Note: the PDK is modified. The flow below ran on IHP SG13G2 with a modified .lib file, in which the cells' delays, pin capacitances and power were randomly rescaled. The results are therefore not those of the original IHP SG13G2. The other PDK files (.lef, .gds, wire RC) are unchanged.

[src/rtl/pattern_buffer_reader.sv]
// Pattern buffer reader: DEPTH x 16 word store filled by a pattern writer, then
// scanned out over a valid/ready port while counting words that break the marker pattern.
//
// state   | meaning
// IDLE    | waiting for start; mismatch_count holds the last scan's result
// FETCH   | one cycle: latch storage[pointer] and pointer onto the output port
// PRESENT | out_valid high, waiting for out_ready; compare on handshake
// DONE    | one-cycle done pulse, busy still high
module pattern_buffer_reader #(
  parameter int DEPTH        = 64,
  parameter int CHECK_PERIOD = 50
) (
  input  logic        clk,
  input  logic        reset,
  input  logic        load,
  input  logic [15:0] in_data,
  input  logic [15:0] in_address,
  input  logic        start,
  output logic        out_valid,
  input  logic        out_ready,
  output logic [15:0] out_data,
  output logic [15:0] out_addr,
  output logic        busy,
  output logic        done,
  output logic [15:0] mismatch_count,
  output logic        wr_overflow
);

  localparam int PW = $clog2(DEPTH);

  typedef enum logic [1:0] {S_IDLE, S_FETCH, S_PRESENT, S_DONE} state_t;

  state_t          state, state_nxt;
  logic [15:0]     mem [DEPTH];
  logic [PW-1:0]   ptr;
  logic            handshake;
  logic            last_word;
  logic            wr_in_range;
  logic [15:0]     expected_word;

  assign handshake     = (state == S_PRESENT) && out_ready;
  assign last_word     = (ptr == PW'(DEPTH - 1));
  assign wr_in_range   = (in_address < 16'(DEPTH));
  // Marker check uses the full zero-extended address, not the pointer width.
  assign expected_word = ((out_addr % 16'(CHECK_PERIOD)) == 16'd0) ? 16'hFFFF : 16'h0000;

  always_ff @(posedge clk or posedge reset) begin
    if (reset) state <= S_IDLE;
    else       state <= state_nxt;
  end

  always_comb begin
    state_nxt = state;
    case (state)
      S_IDLE:    if (start) state_nxt = S_FETCH;
      S_FETCH:   state_nxt = S_PRESENT;
      S_PRESENT: if (out_ready) state_nxt = last_word ? S_DONE : S_FETCH;
      S_DONE:    state_nxt = S_IDLE;
      default:   state_nxt = S_IDLE;
    endcase
  end

  always_comb begin
    out_valid = (state == S_PRESENT);
    busy      = (state != S_IDLE);
    done      = (state == S_DONE);
  end

  // Storage accepts writes in every state; a same-cycle FETCH sees the old word.
  always_ff @(posedge clk or posedge reset) begin
    if (reset) begin
      for (int i = 0; i < DEPTH; i++) mem[i] <= 16'h0000;
      wr_overflow <= 1'b0;
    end else if (load) begin
      if (wr_in_range) mem[in_address[PW-1:0]] <= in_data;
      else             wr_overflow <= 1'b1;
    end
  end

  always_ff @(posedge clk or posedge reset) begin
    if (reset) begin
      ptr            <= '0;
      out_data       <= 16'h0000;
      out_addr       <= 16'h0000;
      mismatch_count <= 16'h0000;
    end else begin
      if (state == S_IDLE && start) begin
        ptr            <= '0;
        mismatch_count <= 16'h0000;
      end
      if (state == S_FETCH) begin
        out_data <= mem[ptr];
        out_addr <= 16'(ptr);
      end
      if (handshake) begin
        if (out_data != expected_word && mismatch_count != 16'hFFFF)
          mismatch_count <= mismatch_count + 16'd1;
        if (!last_word) ptr <= ptr + PW'(1);
      end
    end
  end

endmodule

[config.mk]
export PLATFORM = ihp-sg13g2
export DESIGN_NAME = pattern_buffer_reader
export DESIGN_NICKNAME = d
export VERILOG_FILES = /design/src/rtl/pattern_buffer_reader.sv
export SDC_FILE = /design/constraint.sdc
export NUM_CORES = 2
export LEC_CHECK = 0
export ABC_AREA = 1
export BUFFER_PORTS_ARGS = -buffer_cell sg13g2_buf_2
export CELL_PAD_IN_SITES_DETAIL_PLACEMENT = 0
export CELL_PAD_IN_SITES_GLOBAL_PLACEMENT = 1
export CORE_ASPECT_RATIO = 0.9
export CORE_MARGIN = 30
export CORE_UTILIZATION = 52
export DETAILED_ROUTE_END_ITERATION = 12
export LIB_FILES = /design/modified/sg13g2_stdcell_typ_1p20V_25C.lib
export PLACE_DENSITY = 0.88
export SKIP_CTS_REPAIR_TIMING = 1
export SLEW_MARGIN = 20
export SYNTH_ARGS = -nofsm -noshare
export SYNTH_HDL_FRONTEND = slang
export SYNTH_SLANG_ARGS = --single-unit
[constraint.sdc]
create_clock -name clk -period 12.4 [get_ports clk]
set_input_delay 1.24 -clock clk [delete_from_list [all_inputs] [get_ports clk]]
set_output_delay 1.24 -clock clk [all_outputs]
set_load 0.01 [all_outputs]
[ihp-sg13g2_excerpts/config.mk]
# From ihp-sg13g2/config.mk (excerpt)
# The design's config.mk overrides what is set with ?=.
export DONT_USE_CELLS += \
sg13g2_lgcp_1 \
sg13g2_sighold \
sg13g2_slgcp_1 \
sg13g2_dfrbp_2
export MIN_ROUTING_LAYER    ?= Metal2
export MAX_ROUTING_LAYER    ?= Metal5
[ihp-sg13g2_excerpts/tech.lef]
# From ihp-sg13g2/lef/sg13g2_tech.lef (excerpt)
LAYER Metal1
  TYPE ROUTING ;
  DIRECTION HORIZONTAL ;
  PITCH 0.42 ;
  WIDTH 0.16 ;
END Metal1
LAYER Metal2
  TYPE ROUTING ;
  DIRECTION VERTICAL ;
  PITCH 0.48 ;
  WIDTH 0.20 ;
END Metal2
LAYER Metal3
  TYPE ROUTING ;
  DIRECTION HORIZONTAL ;
  PITCH 0.42 ;
  WIDTH 0.20 ;
END Metal3
LAYER Metal4
  TYPE ROUTING ;
  DIRECTION VERTICAL ;
  PITCH 0.48 ;
  WIDTH 0.20 ;
END Metal4
LAYER Metal5
  TYPE ROUTING ;
  DIRECTION HORIZONTAL ;
  PITCH 0.42 ;
  WIDTH 0.20 ;
END Metal5
# From ihp-sg13g2/lef/sg13g2_stdcell.lef (excerpt)
SITE CoreSite
  CLASS CORE ;
  SIZE 0.48 BY 3.78 ;
END CoreSite
[ihp-sg13g2_excerpts/setRC.tcl]
# From ihp-sg13g2/setRC.tcl (excerpt)
# kohm/um and pF/um, for estimates until the routed wires are extracted.
set_layer_rc -layer Metal2 -resistance 2.53519E-03 -capacitance 1.69121E-04
set_layer_rc -layer Metal3 -resistance 1.54329E-03 -capacitance 1.82832E-04
set_layer_rc -layer Metal4 -resistance 6.31424E-04 -capacitance 1.66454E-04
set_layer_rc -layer Metal5 -resistance 6.84051E-04 -capacitance 8.57431E-05
set_wire_rc -signal -resistance 2.07259E-03 -capacitance 1.73072E-04
set_wire_rc -clock -resistance 2.48603E-03 -capacitance 1.44812E-04
[ihp-sg13g2_excerpts/modified/cells.lib]
/* modified .lib: these are not the original PDK's values */
/* An excerpt, not the whole library; the values are the modified ones that the flow read. Cells:
   for some kinds of gate, the type with the most instances after synthesis. Some cells of the worst
   setup path after synthesis are included. Delay tables are given for some arcs of that path, cut
   to the rows and columns near its slews and loads. Of an arc's conditions, only those that set its
   delay on the path are kept. Further tables are examples, with their first few index points only.
   Other cells, attributes and tables are omitted. */
/* /design/modified/sg13g2_stdcell_typ_1p20V_25C.lib (modified) */
library (sg13g2_stdcell_typ_1p20V_25C) {
  delay_model : table_lookup;
  capacitive_load_unit (1,pf);
  leakage_power_unit : "1pW";
  time_unit : "1ns";
  voltage_unit : "1V";
  nom_voltage : 1.2;
  power_lut_template (POWER_7x7ds1) {
    variable_1 : input_transition_time;
    variable_2 : total_output_net_capacitance;
  }
  lu_table_template (TIMING_DELAY_7x7ds1) {
    variable_1 : input_net_transition;
    variable_2 : total_output_net_capacitance;
  }
  power_lut_template (passive_POWER_7x1ds1) {
    variable_1 : input_transition_time;
  }
  cell (sg13g2_a21oi_1) {
    area : 9.072;
    cell_leakage_power : 81.2787;
    pin (Y) {
      direction : "output";
      function : "!((A1*A2)+B1)";
      internal_power () {
        related_pin : "B1";
        rise_power (POWER_7x7ds1) {
          index_1 ("0.0186, 0.0966");
          index_2 ("0.001, 0.0234, 0.039");
          values ( \
            "0.0019843, 0.00238021, 0.00234369", \
            "0.00193171, 0.00216001, 0.00220251" \
          );
        }
      }
    }
    pin (A1) {
      direction : "input";
      capacitance : 0.00364684;
    }
    pin (A2) {
      direction : "input";
      capacitance : 0.00368988;
    }
    pin (B1) {
      direction : "input";
      capacitance : 0.00348273;
    }
  }
  cell (sg13g2_a21oi_2) {
    area : 14.5152;
    pin (Y) {
      direction : "output";
      function : "!((A1*A2)+B1)";
      timing () {
        related_pin : "B1";
        timing_sense : negative_unate;
        timing_type : combinational;
        when : "(A1 * !A2)";
        cell_rise (TIMING_DELAY_7x7ds1) {
          index_1 ("0.0186, 0.0966, 0.174");
          index_2 ("0.001, 0.0468");
          values ( \
            "0.0277374, 0.122267", \
            "0.0455775, 0.146579", \
            "0.0560065, 0.169971" \
          );
        }
      }
    }
    pin (A1) {
      direction : "input";
      capacitance : 0.00703378;
    }
    pin (A2) {
      direction : "input";
      capacitance : 0.00735714;
    }
    pin (B1) {
      direction : "input";
      capacitance : 0.00682453;
    }
  }
  cell (sg13g2_and2_1) {
    area : 9.072;
    cell_leakage_power : 100.455;
    pin (X) {
      direction : "output";
      function : "(A*B)";
      timing () {
        related_pin : "A";
        timing_sense : positive_unate;
        timing_type : combinational;
        cell_rise (TIMING_DELAY_7x7ds1) {
          index_1 ("0.0186, 0.0966");
          index_2 ("0.001, 0.0234, 0.039");
          values ( \
            "0.0391155, 0.0796984, 0.105483", \
            "0.0581074, 0.0992645, 0.125004" \
          );
        }
      }
    }
    pin (A) {
      direction : "input";
      capacitance : 0.00274596;
    }
    pin (B) {
      direction : "input";
      capacitance : 0.00273901;
    }
  }
  cell (sg13g2_buf_8) {
    area : 23.5872;
    cell_leakage_power : 685.763;
    pin (X) {
      direction : "output";
      function : "A";
      timing () {
        related_pin : "A";
        timing_sense : positive_unate;
        timing_type : combinational;
        cell_rise (TIMING_DELAY_7x7ds1) {
          index_1 ("0.0186, 0.0966");
          index_2 ("0.001, 0.1872");
          values ( \
            "0.0474898, 0.109404", \
            "0.0796267, 0.142541" \
          );
        }
      }
    }
    pin (A) {
      direction : "input";
      capacitance : 0.00865144;
    }
  }
  cell (sg13g2_dfrbpq_1) {
    area : 48.9888;
    cell_leakage_power : 331.835;
    pin (Q) {
      direction : "output";
      function : "IQ";
      timing () {
        related_pin : "CLK";
        timing_sense : non_unate;
        timing_type : rising_edge;
        cell_rise (TIMING_DELAY_7x7ds1) {
          index_1 ("0.0186, 0.0966");
          index_2 ("0.001, 0.0234");
          values ( \
            "0.0890978, 0.126287", \
            "0.110513, 0.14803" \
          );
        }
      }
    }
    pin (CLK) {
      direction : "input";
      capacitance : 0.00265889;
      internal_power () {
        rise_power (passive_POWER_7x1ds1) {
          index_1 ("0.0186, 0.0966, 0.174");
          values ( \
            "0.00927931, 0.00895482, 0.008977" \
          );
        }
      }
    }
    pin (D) {
      direction : "input";
      capacitance : 0.00136284;
    }
    pin (RESET_B) {
      direction : "input";
      capacitance : 0.00488319;
    }
    ff (IQ,IQN) {
      clear : "RESET_B'";
      clocked_on : "CLK";
      next_state : "D";
    }
  }
  cell (sg13g2_inv_1) {
    area : 5.4432;
    cell_leakage_power : 47.8824;
    pin (Y) {
      direction : "output";
      function : "!(A)";
      timing () {
        related_pin : "A";
        timing_sense : negative_unate;
        timing_type : combinational;
        cell_rise (TIMING_DELAY_7x7ds1) {
          index_1 ("0.0186, 0.0966");
          index_2 ("0.001, 0.0234");
          values ( \
            "0.0115162, 0.0475423", \
            "0.0223067, 0.0713322" \
          );
        }
      }
    }
    pin (A) {
      direction : "input";
      capacitance : 0.00240866;
    }
  }
  cell (sg13g2_mux2_1) {
    area : 18.144;
    cell_leakage_power : 293.143;
    pin (X) {
      direction : "output";
      function : "(!S*A0)+(S*A1)";
      timing () {
        related_pin : "A0";
        timing_sense : positive_unate;
        timing_type : combinational;
        cell_rise (TIMING_DELAY_7x7ds1) {
          index_1 ("0.0186, 0.0966");
          index_2 ("0.001, 0.0234");
          values ( \
            "0.0521009, 0.0986729", \
            "0.0755211, 0.122313" \
          );
        }
      }
    }
    pin (A0) {
      direction : "input";
      capacitance : 0.00230786;
    }
    pin (A1) {
      direction : "input";
      capacitance : 0.00239423;
    }
    pin (S) {
      direction : "input";
      capacitance : 0.00419176;
    }
  }
  cell (sg13g2_nand2_1) {
    area : 7.2576;
    cell_leakage_power : 62.5591;
    pin (Y) {
      direction : "output";
      function : "!(A*B)";
    }
    pin (A) {
      direction : "input";
      capacitance : 0.00294365;
    }
    pin (B) {
      direction : "input";
      capacitance : 0.00303768;
    }
  }
  cell (sg13g2_nand2b_2) {
    area : 14.5152;
    pin (Y) {
      direction : "output";
      function : "!(!A_N*B)";
      timing () {
        related_pin : "B";
        timing_sense : negative_unate;
        timing_type : combinational;
        cell_fall (TIMING_DELAY_7x7ds1) {
          index_1 ("0.0186, 0.0966");
          index_2 ("0.001, 0.0468");
          values ( \
            "0.0217222, 0.101986", \
            "0.0383532, 0.134597" \
          );
        }
      }
    }
    pin (A_N) {
      direction : "input";
      capacitance : 0.00224367;
    }
    pin (B) {
      direction : "input";
      capacitance : 0.00572797;
    }
  }
  cell (sg13g2_nor2_1) {
    area : 7.2576;
    cell_leakage_power : 63.8511;
    pin (Y) {
      direction : "output";
      function : "!(A+B)";
      timing () {
        related_pin : "B";
        timing_sense : negative_unate;
        timing_type : combinational;
        cell_fall (TIMING_DELAY_7x7ds1) {
          index_1 ("0.0186, 0.0966");
          index_2 ("0.001, 0.0234");
          values ( \
            "0.0157959, 0.0530932", \
            "0.0311015, 0.0862423" \
          );
        }
      }
      internal_power () {
        related_pin : "B";
        rise_power (POWER_7x7ds1) {
          index_1 ("0.0186, 0.0966, 0.174");
          index_2 ("0.001, 0.0234");
          values ( \
            "0.00111646, 0.00132528", \
            "0.00107476, 0.00119868", \
            "0.00115178, 0.00118762" \
          );
        }
      }
    }
    pin (A) {
      direction : "input";
      capacitance : 0.00270621;
    }
    pin (B) {
      direction : "input";
      capacitance : 0.00259796;
    }
  }
  cell (sg13g2_o21ai_1) {
    area : 9.072;
    cell_leakage_power : 160.833;
    pin (Y) {
      direction : "output";
      function : "!((A1+A2)*B1)";
      timing () {
        related_pin : "A1";
        timing_sense : negative_unate;
        timing_type : combinational;
        cell_rise (TIMING_DELAY_7x7ds1) {
          index_1 ("0.0186, 0.0966");
          index_2 ("0.001, 0.0234, 0.039");
          values ( \
            "0.0608258, 0.203501, 0.301195", \
            "0.086767, 0.232989, 0.330942" \
          );
        }
      }
    }
    pin (A1) {
      direction : "input";
      capacitance : 0.0030344;
    }
    pin (A2) {
      direction : "input";
      capacitance : 0.00300654;
    }
    pin (B1) {
      direction : "input";
      capacitance : 0.00288867;
    }
  }
  cell (sg13g2_or2_1) {
    area : 9.072;
    cell_leakage_power : 96.5118;
    pin (X) {
      direction : "output";
      function : "(A+B)";
    }
    pin (A) {
      direction : "input";
      capacitance : 0.00219719;
    }
    pin (B) {
      direction : "input";
      capacitance : 0.00204444;
    }
  }
  cell (sg13g2_or2_2) {
    area : 10.8864;
    pin (X) {
      direction : "output";
      function : "(A+B)";
      timing () {
        related_pin : "B";
        timing_sense : positive_unate;
        timing_type : combinational;
        cell_fall (TIMING_DELAY_7x7ds1) {
          index_1 ("0.0186, 0.0966");
          index_2 ("0.001, 0.0468");
          values ( \
            "0.0776744, 0.131092", \
            "0.10102, 0.154605" \
          );
        }
      }
    }
    pin (A) {
      direction : "input";
      capacitance : 0.00218592;
    }
    pin (B) {
      direction : "input";
      capacitance : 0.00203243;
    }
  }
  cell (sg13g2_tielo) {
    area : 7.2576;
    cell_leakage_power : 37.6012;
    pin (L_LO) {
      direction : "output";
      function : "0";
    }
  }
  cell (sg13g2_xnor2_1) {
    area : 14.5152;
    cell_leakage_power : 138.285;
    pin (Y) {
      direction : "output";
      function : "!(A^B)";
      timing () {
        related_pin : "A";
        timing_sense : non_unate;
        timing_type : combinational;
        cell_rise (TIMING_DELAY_7x7ds1) {
          index_1 ("0.0186, 0.0966");
          index_2 ("0.001, 0.0234");
          values ( \
            "0.0342695, 0.117441", \
            "0.0516208, 0.137707" \
          );
        }
      }
    }
    pin (A) {
      direction : "input";
      capacitance : 0.00444121;
    }
    pin (B) {
      direction : "input";
      capacitance : 0.00401976;
    }
  }
}
The following results are with the modified .lib, not the original.
# Cells and area after synthesis, for the excerpt's cell types

Cells by type:

| library cell     | number | area of all instances (sq um) |
|---|---|---|
| nor2_1           | 1374   | 9971.9 |
| dfrbpq_1         | 1071   | 52467.0 |
| a21oi_1          | 878    | 7965.2 |
| a21oi_2          | 448    | 6502.8 |
| nand2_1          | 328    | 2380.5 |
| buf_8            | 208    | 4906.1 |
| inv_1            | 193    | 1050.5 |
| o21ai_1          | 160    | 1451.5 |
| and2_1           | 57     | 517.1 |
| mux2_1           | 28     | 508.0 |
| or2_1            | 6      | 54.4 |
| nand2b_2         | 3      | 43.5 |
| or2_2            | 3      | 32.7 |
| xnor2_1          | 1      | 14.5 |
| tielo            | 1      | 7.3 |
| other types (22) | 1254   | 17662.7 |
| total            | 6013   | 105535.9 |

# Slew, load and delay along the worst setup path after synthesis

OpenSTA, ideal clock, no wires.

Path kind: input-to-reg
Arrival at the input port: 1.2400 ns

Arc by arc:

| library cell | arc   | edges      | input slew (ns) | load (pF) | arc delay (ns) |
|---|---|---|---|---|---|
| nor4_2       | A->Y  | fall->rise | 0.0000          | 0.0032    | 0.0851 |
| nand3_1      | B->Y  | rise->fall | 0.0641          | 0.0082    | 0.0898 |
| nor2b_2      | A->Y  | fall->rise | 0.0766          | 0.0146    | 0.0646 |
| nand2b_2     | B->Y  | rise->fall | 0.0619          | 0.0082    | 0.0449 |
| or2_2        | B->X  | fall->fall | 0.0353          | 0.0085    | 0.0914 |
| buf_8        | A->X  | fall->fall | 0.0281          | 0.0389    | 0.0688 |
| nor2_2       | B->Y  | fall->rise | 0.0258          | 0.0088    | 0.0411 |
| buf_8        | A->X  | rise->rise | 0.0397          | 0.0578    | 0.0752 |
| buf_16       | A->X  | rise->rise | 0.0362          | 0.0365    | 0.0608 |
| nor2_1       | B->Y  | rise->fall | 0.0203          | 0.0066    | 0.0256 |
| a21oi_2      | B1->Y | fall->rise | 0.0227          | 0.0014    | 0.0294 |

Data arrival time: 1.9167 ns
Required time: 12.3329 ns
Setup slack: 10.4162 ns

The following results are with the modified .lib, not the original.
==> impl_metrics.json <==
{
  "fin_crit_sh": 0.245,
  "cts.sinks": 1071,
  "drv_cap": 0,
  "finalSetupViolations": 0,
  "drtAntennaViolNets": 0,
  "wl_metal2_um": 111000,
  "first_pass_iters": 5,
  "path_clk_slew_ns": 0.02,
  "wl_per_cell_um": 34.8,
  "vias": 44400,
  "leakage_uw": 4.50,
  "fin_nets": 6593,
  "synth_simple_gate_area_share": 0.197,
  "ys_seq_elements": 1071,
  "regArea_um2": 52500,
  "cp-end-kind": "asynchronous set/reset pin",
  "finClkSkew_ns": 0.0131,
  "period_minus_slack_ns": 3.03,
  "synth_comb_area_leader": "simple AND/OR/NAND/NOR gates",
  "fanout_violations": 1,
  "avgSynthCellArea_um2": 17.6,
  "fillers": 11000,
  "grt_overflow_total": 0,
  "worst_pin_slew_ns": 0.827,
  "synth_ff_type": "dfrbpq_1",
  "nWellTaps": 0,
  "globalRouteTotalUtil": 0.110,
  "ioPinCount": 89,
  "fp.dieH_um": 487,
  "grt_pass1_vias": 44200,
  "start_util": 0.521,
  "rsz0062_at_grt": "false",
  "cts_root_buffer": "buf_16",
  "tns_ns": 0,
  "syn2layout_area_growth_pct": 1.72,
  "cts_buffer_depth": 4,
  "synth_area_um2": 106000,
  "slew_viol_final": 0,
  "yosysTopAreaCellShare": 0.497,
  "multi_input_area_um2": 38100,
  "clock.fmax_mhz": 330,
  "drt_iter0_markers": 2533,
  "insertion_delay_ns": 0.35,
  "cts_buffers": 183,
  "die_area_um2": 261000,
  "whs_ns": 0.170,
  "outcome": "finished with violations",
  "critical_path_arrival_ns": 3.28,
  "critPathLaunchType": "input pin",
  "num_antenna_cells": 0,
  "synth.area.mux_share": 0.00481,
  "highest_layer": "Metal5",
  "num_rows": 113,
  "drive_above_1_share": 0.161,
  "worstPathRequired_ns": 12.64,
  "grt_start_max_net_pins": 17,
  "finalHoldViolCount": 0,
  "seq_area_frac_synth": 0.497,
  "antenna_found_initial": 1,
  "coreArea_um2": 203000,
  "synth_compound_area_frac": 0.159,
  "synth_xor_area_frac": 0.000138,
  "die_w_um": 535,
  "grt_first_pass_wirelength_um": 337000,
  "portBuffers": 78,
  "min_path_type": "reg -> reg",
  "ys_warn_count": 1,
  "metal3WireLength_um": 106000,
  "netlist_instances": 6013,
  "violations": "fanout limit",
  "metal4_length_um": 10500,
  "dp_hpwl_um": 171000,
  "cts_tree": "built",
  "totalWireLength_um": 228000,
  "synthTopCellsByArea": "dfrbpq_1 (50%), nor2_1 (9.4%), a21oi_1 (7.5%), buf_16 (6.2%), a21oi_2 (6.2%)",
  "drcViolationCount": 0,
  "max_slew_margin": 0.670,
  "gp_congestion": 0.488,
  "critical_path_class": "in -> async",
  "ctsHtreeMaxLevel": 5,
  "peakVddDrop_v": 0.00282,
  "crit_fanout": 8,
  "synth.distinct_cells": 37,
  "power.density_nw_per_um2": 73.7,
  "routed_via_density": 6.77,
  "synth_area_leader_cell": "dfrbpq_1"
}
## metrics by stage
stage / power, uW / std cells / area (um2) / setup slack (ns) / util
after floorplan: 4890 / 6022 / 106000 / 2.05 / -
after global placement: 5180 / 6371 / 98800 / 9.13 / 0.488
after global routing: 8130 / 6561 / 107000 / 9.31 / 0.530
after CTS: 7890 / 6561 / 107000 / 9.47 / 0.530
after detailed placement: 5190 / 6371 / 98800 / 9.04 / 0.488
final: 7910 / 6561 / 107000 / 9.37 / 0.530
## layout make-up
| cell class | count | share of cell area |
|---|---|---|
| sequential | 1071 | 0.489 |
| multi-input combinational | 4139 | 0.355 |
| clock buffer | 190 | 0.0799 |
| timing repair buffer | 955 | 0.0659 |
| inverter | 196 | 0.00999 |
| tie | 10 | 0.000676 |
## cells in the mapped netlist (9+ instances only)
cell	instances
nor2b_1	31
buf_16	145
nor3_1	216
nand2_1	328
buf_8	208
nand3_1	142
buf_2	47
nor2_1	1374
a22oi_1	60
buf_1	137
and2_1	57
inv_1	193
dfrbpq_1	1071
a21o_1	9
nand2b_1	29
a21oi_2	448
buf_4	69
mux2_1	28
o21ai_1	160
and3_1	12
a21oi_1	878
nor2_2	316
## placed cells by master, fill, tap and decap left out, types with 5 or more instances in the layout
| master | n |
|---|---|
| and3_1 | 12 |
| a21oi_1 | 878 |
| a22oi_1 | 60 |
| nand2_2 | 8 |
| buf_1 | 877 |
| o21ai_1 | 160 |
| buf_16 | 189 |
| tielo | 10 |
| nand3b_1 | 8 |
| nor2_1 | 1374 |
| nor2_2 | 316 |
| nand3_1 | 142 |
| nand2b_1 | 29 |
| nand4_1 | 6 |
| inv_1 | 193 |
| nand2_1 | 328 |
| buf_2 | 79 |
| a221oi_1 | 5 |
| mux2_1 | 28 |
| and2_1 | 57 |
| a21oi_2 | 448 |
| a21o_1 | 9 |
| nor3_1 | 216 |
| dfrbpq_1 | 1071 |
| or2_1 | 6 |
| nor2b_1 | 31 |
## worst paths after layout
kind / start / to / slack (ns) / cells past startpoint
max: reset / mem[994] / 9.37 / 12
min: wr_overflow / wr_overflow / 0.17 / 1
max reg2reg: ptr[2] / out_data[6] / 9.83 / 17
min reg2reg: wr_overflow / wr_overflow / 0.17 / 1
max in group clk: in_address[1] / mem[173] / 9.58 / 10
min in group asynchronous: reset / mem[306] / 1.09 / 2
## flip-flops by register name (all words and copies together), names as in the netlist
signal and cells:
mem 1024, mismatch_count 16, out_data 16, out_addr 6, ptr 6, state 2, wr_overflow 1
## per-layer routing
layer	global-route usage	vias up
Metal3	0.186	1305
Metal1	-	21600
Metal2	0.257	21400
Metal4	0.00437	38
Metal5	0.00113	-
## worst max-delay path: stages
cell   delay [ns]
buf_2        0.05
inv_1        0.07
buf_1        0.17
buf_1        0.21
buf_1        0.18
buf_1        0.19
buf_1        0.19
buf_1        0.20
buf_1        0.14
buf_1        0.20
buf_1        0.22
buf_1        0.22
## where the power goes
group	internal (uW)	switching (uW)
Clock	1640	1080
Sequential	3990	44.2
Combinational	202	948
## logic make-up after synthesis
kind of cell    count (synthesis)
simple gates                 2550
compound gates               1560
flops                        1071
buf+inv                       802
mux                            28
xor+xnor                        1
other cells                     1
No activity file was read; power rests on OpenSTA's default activity.
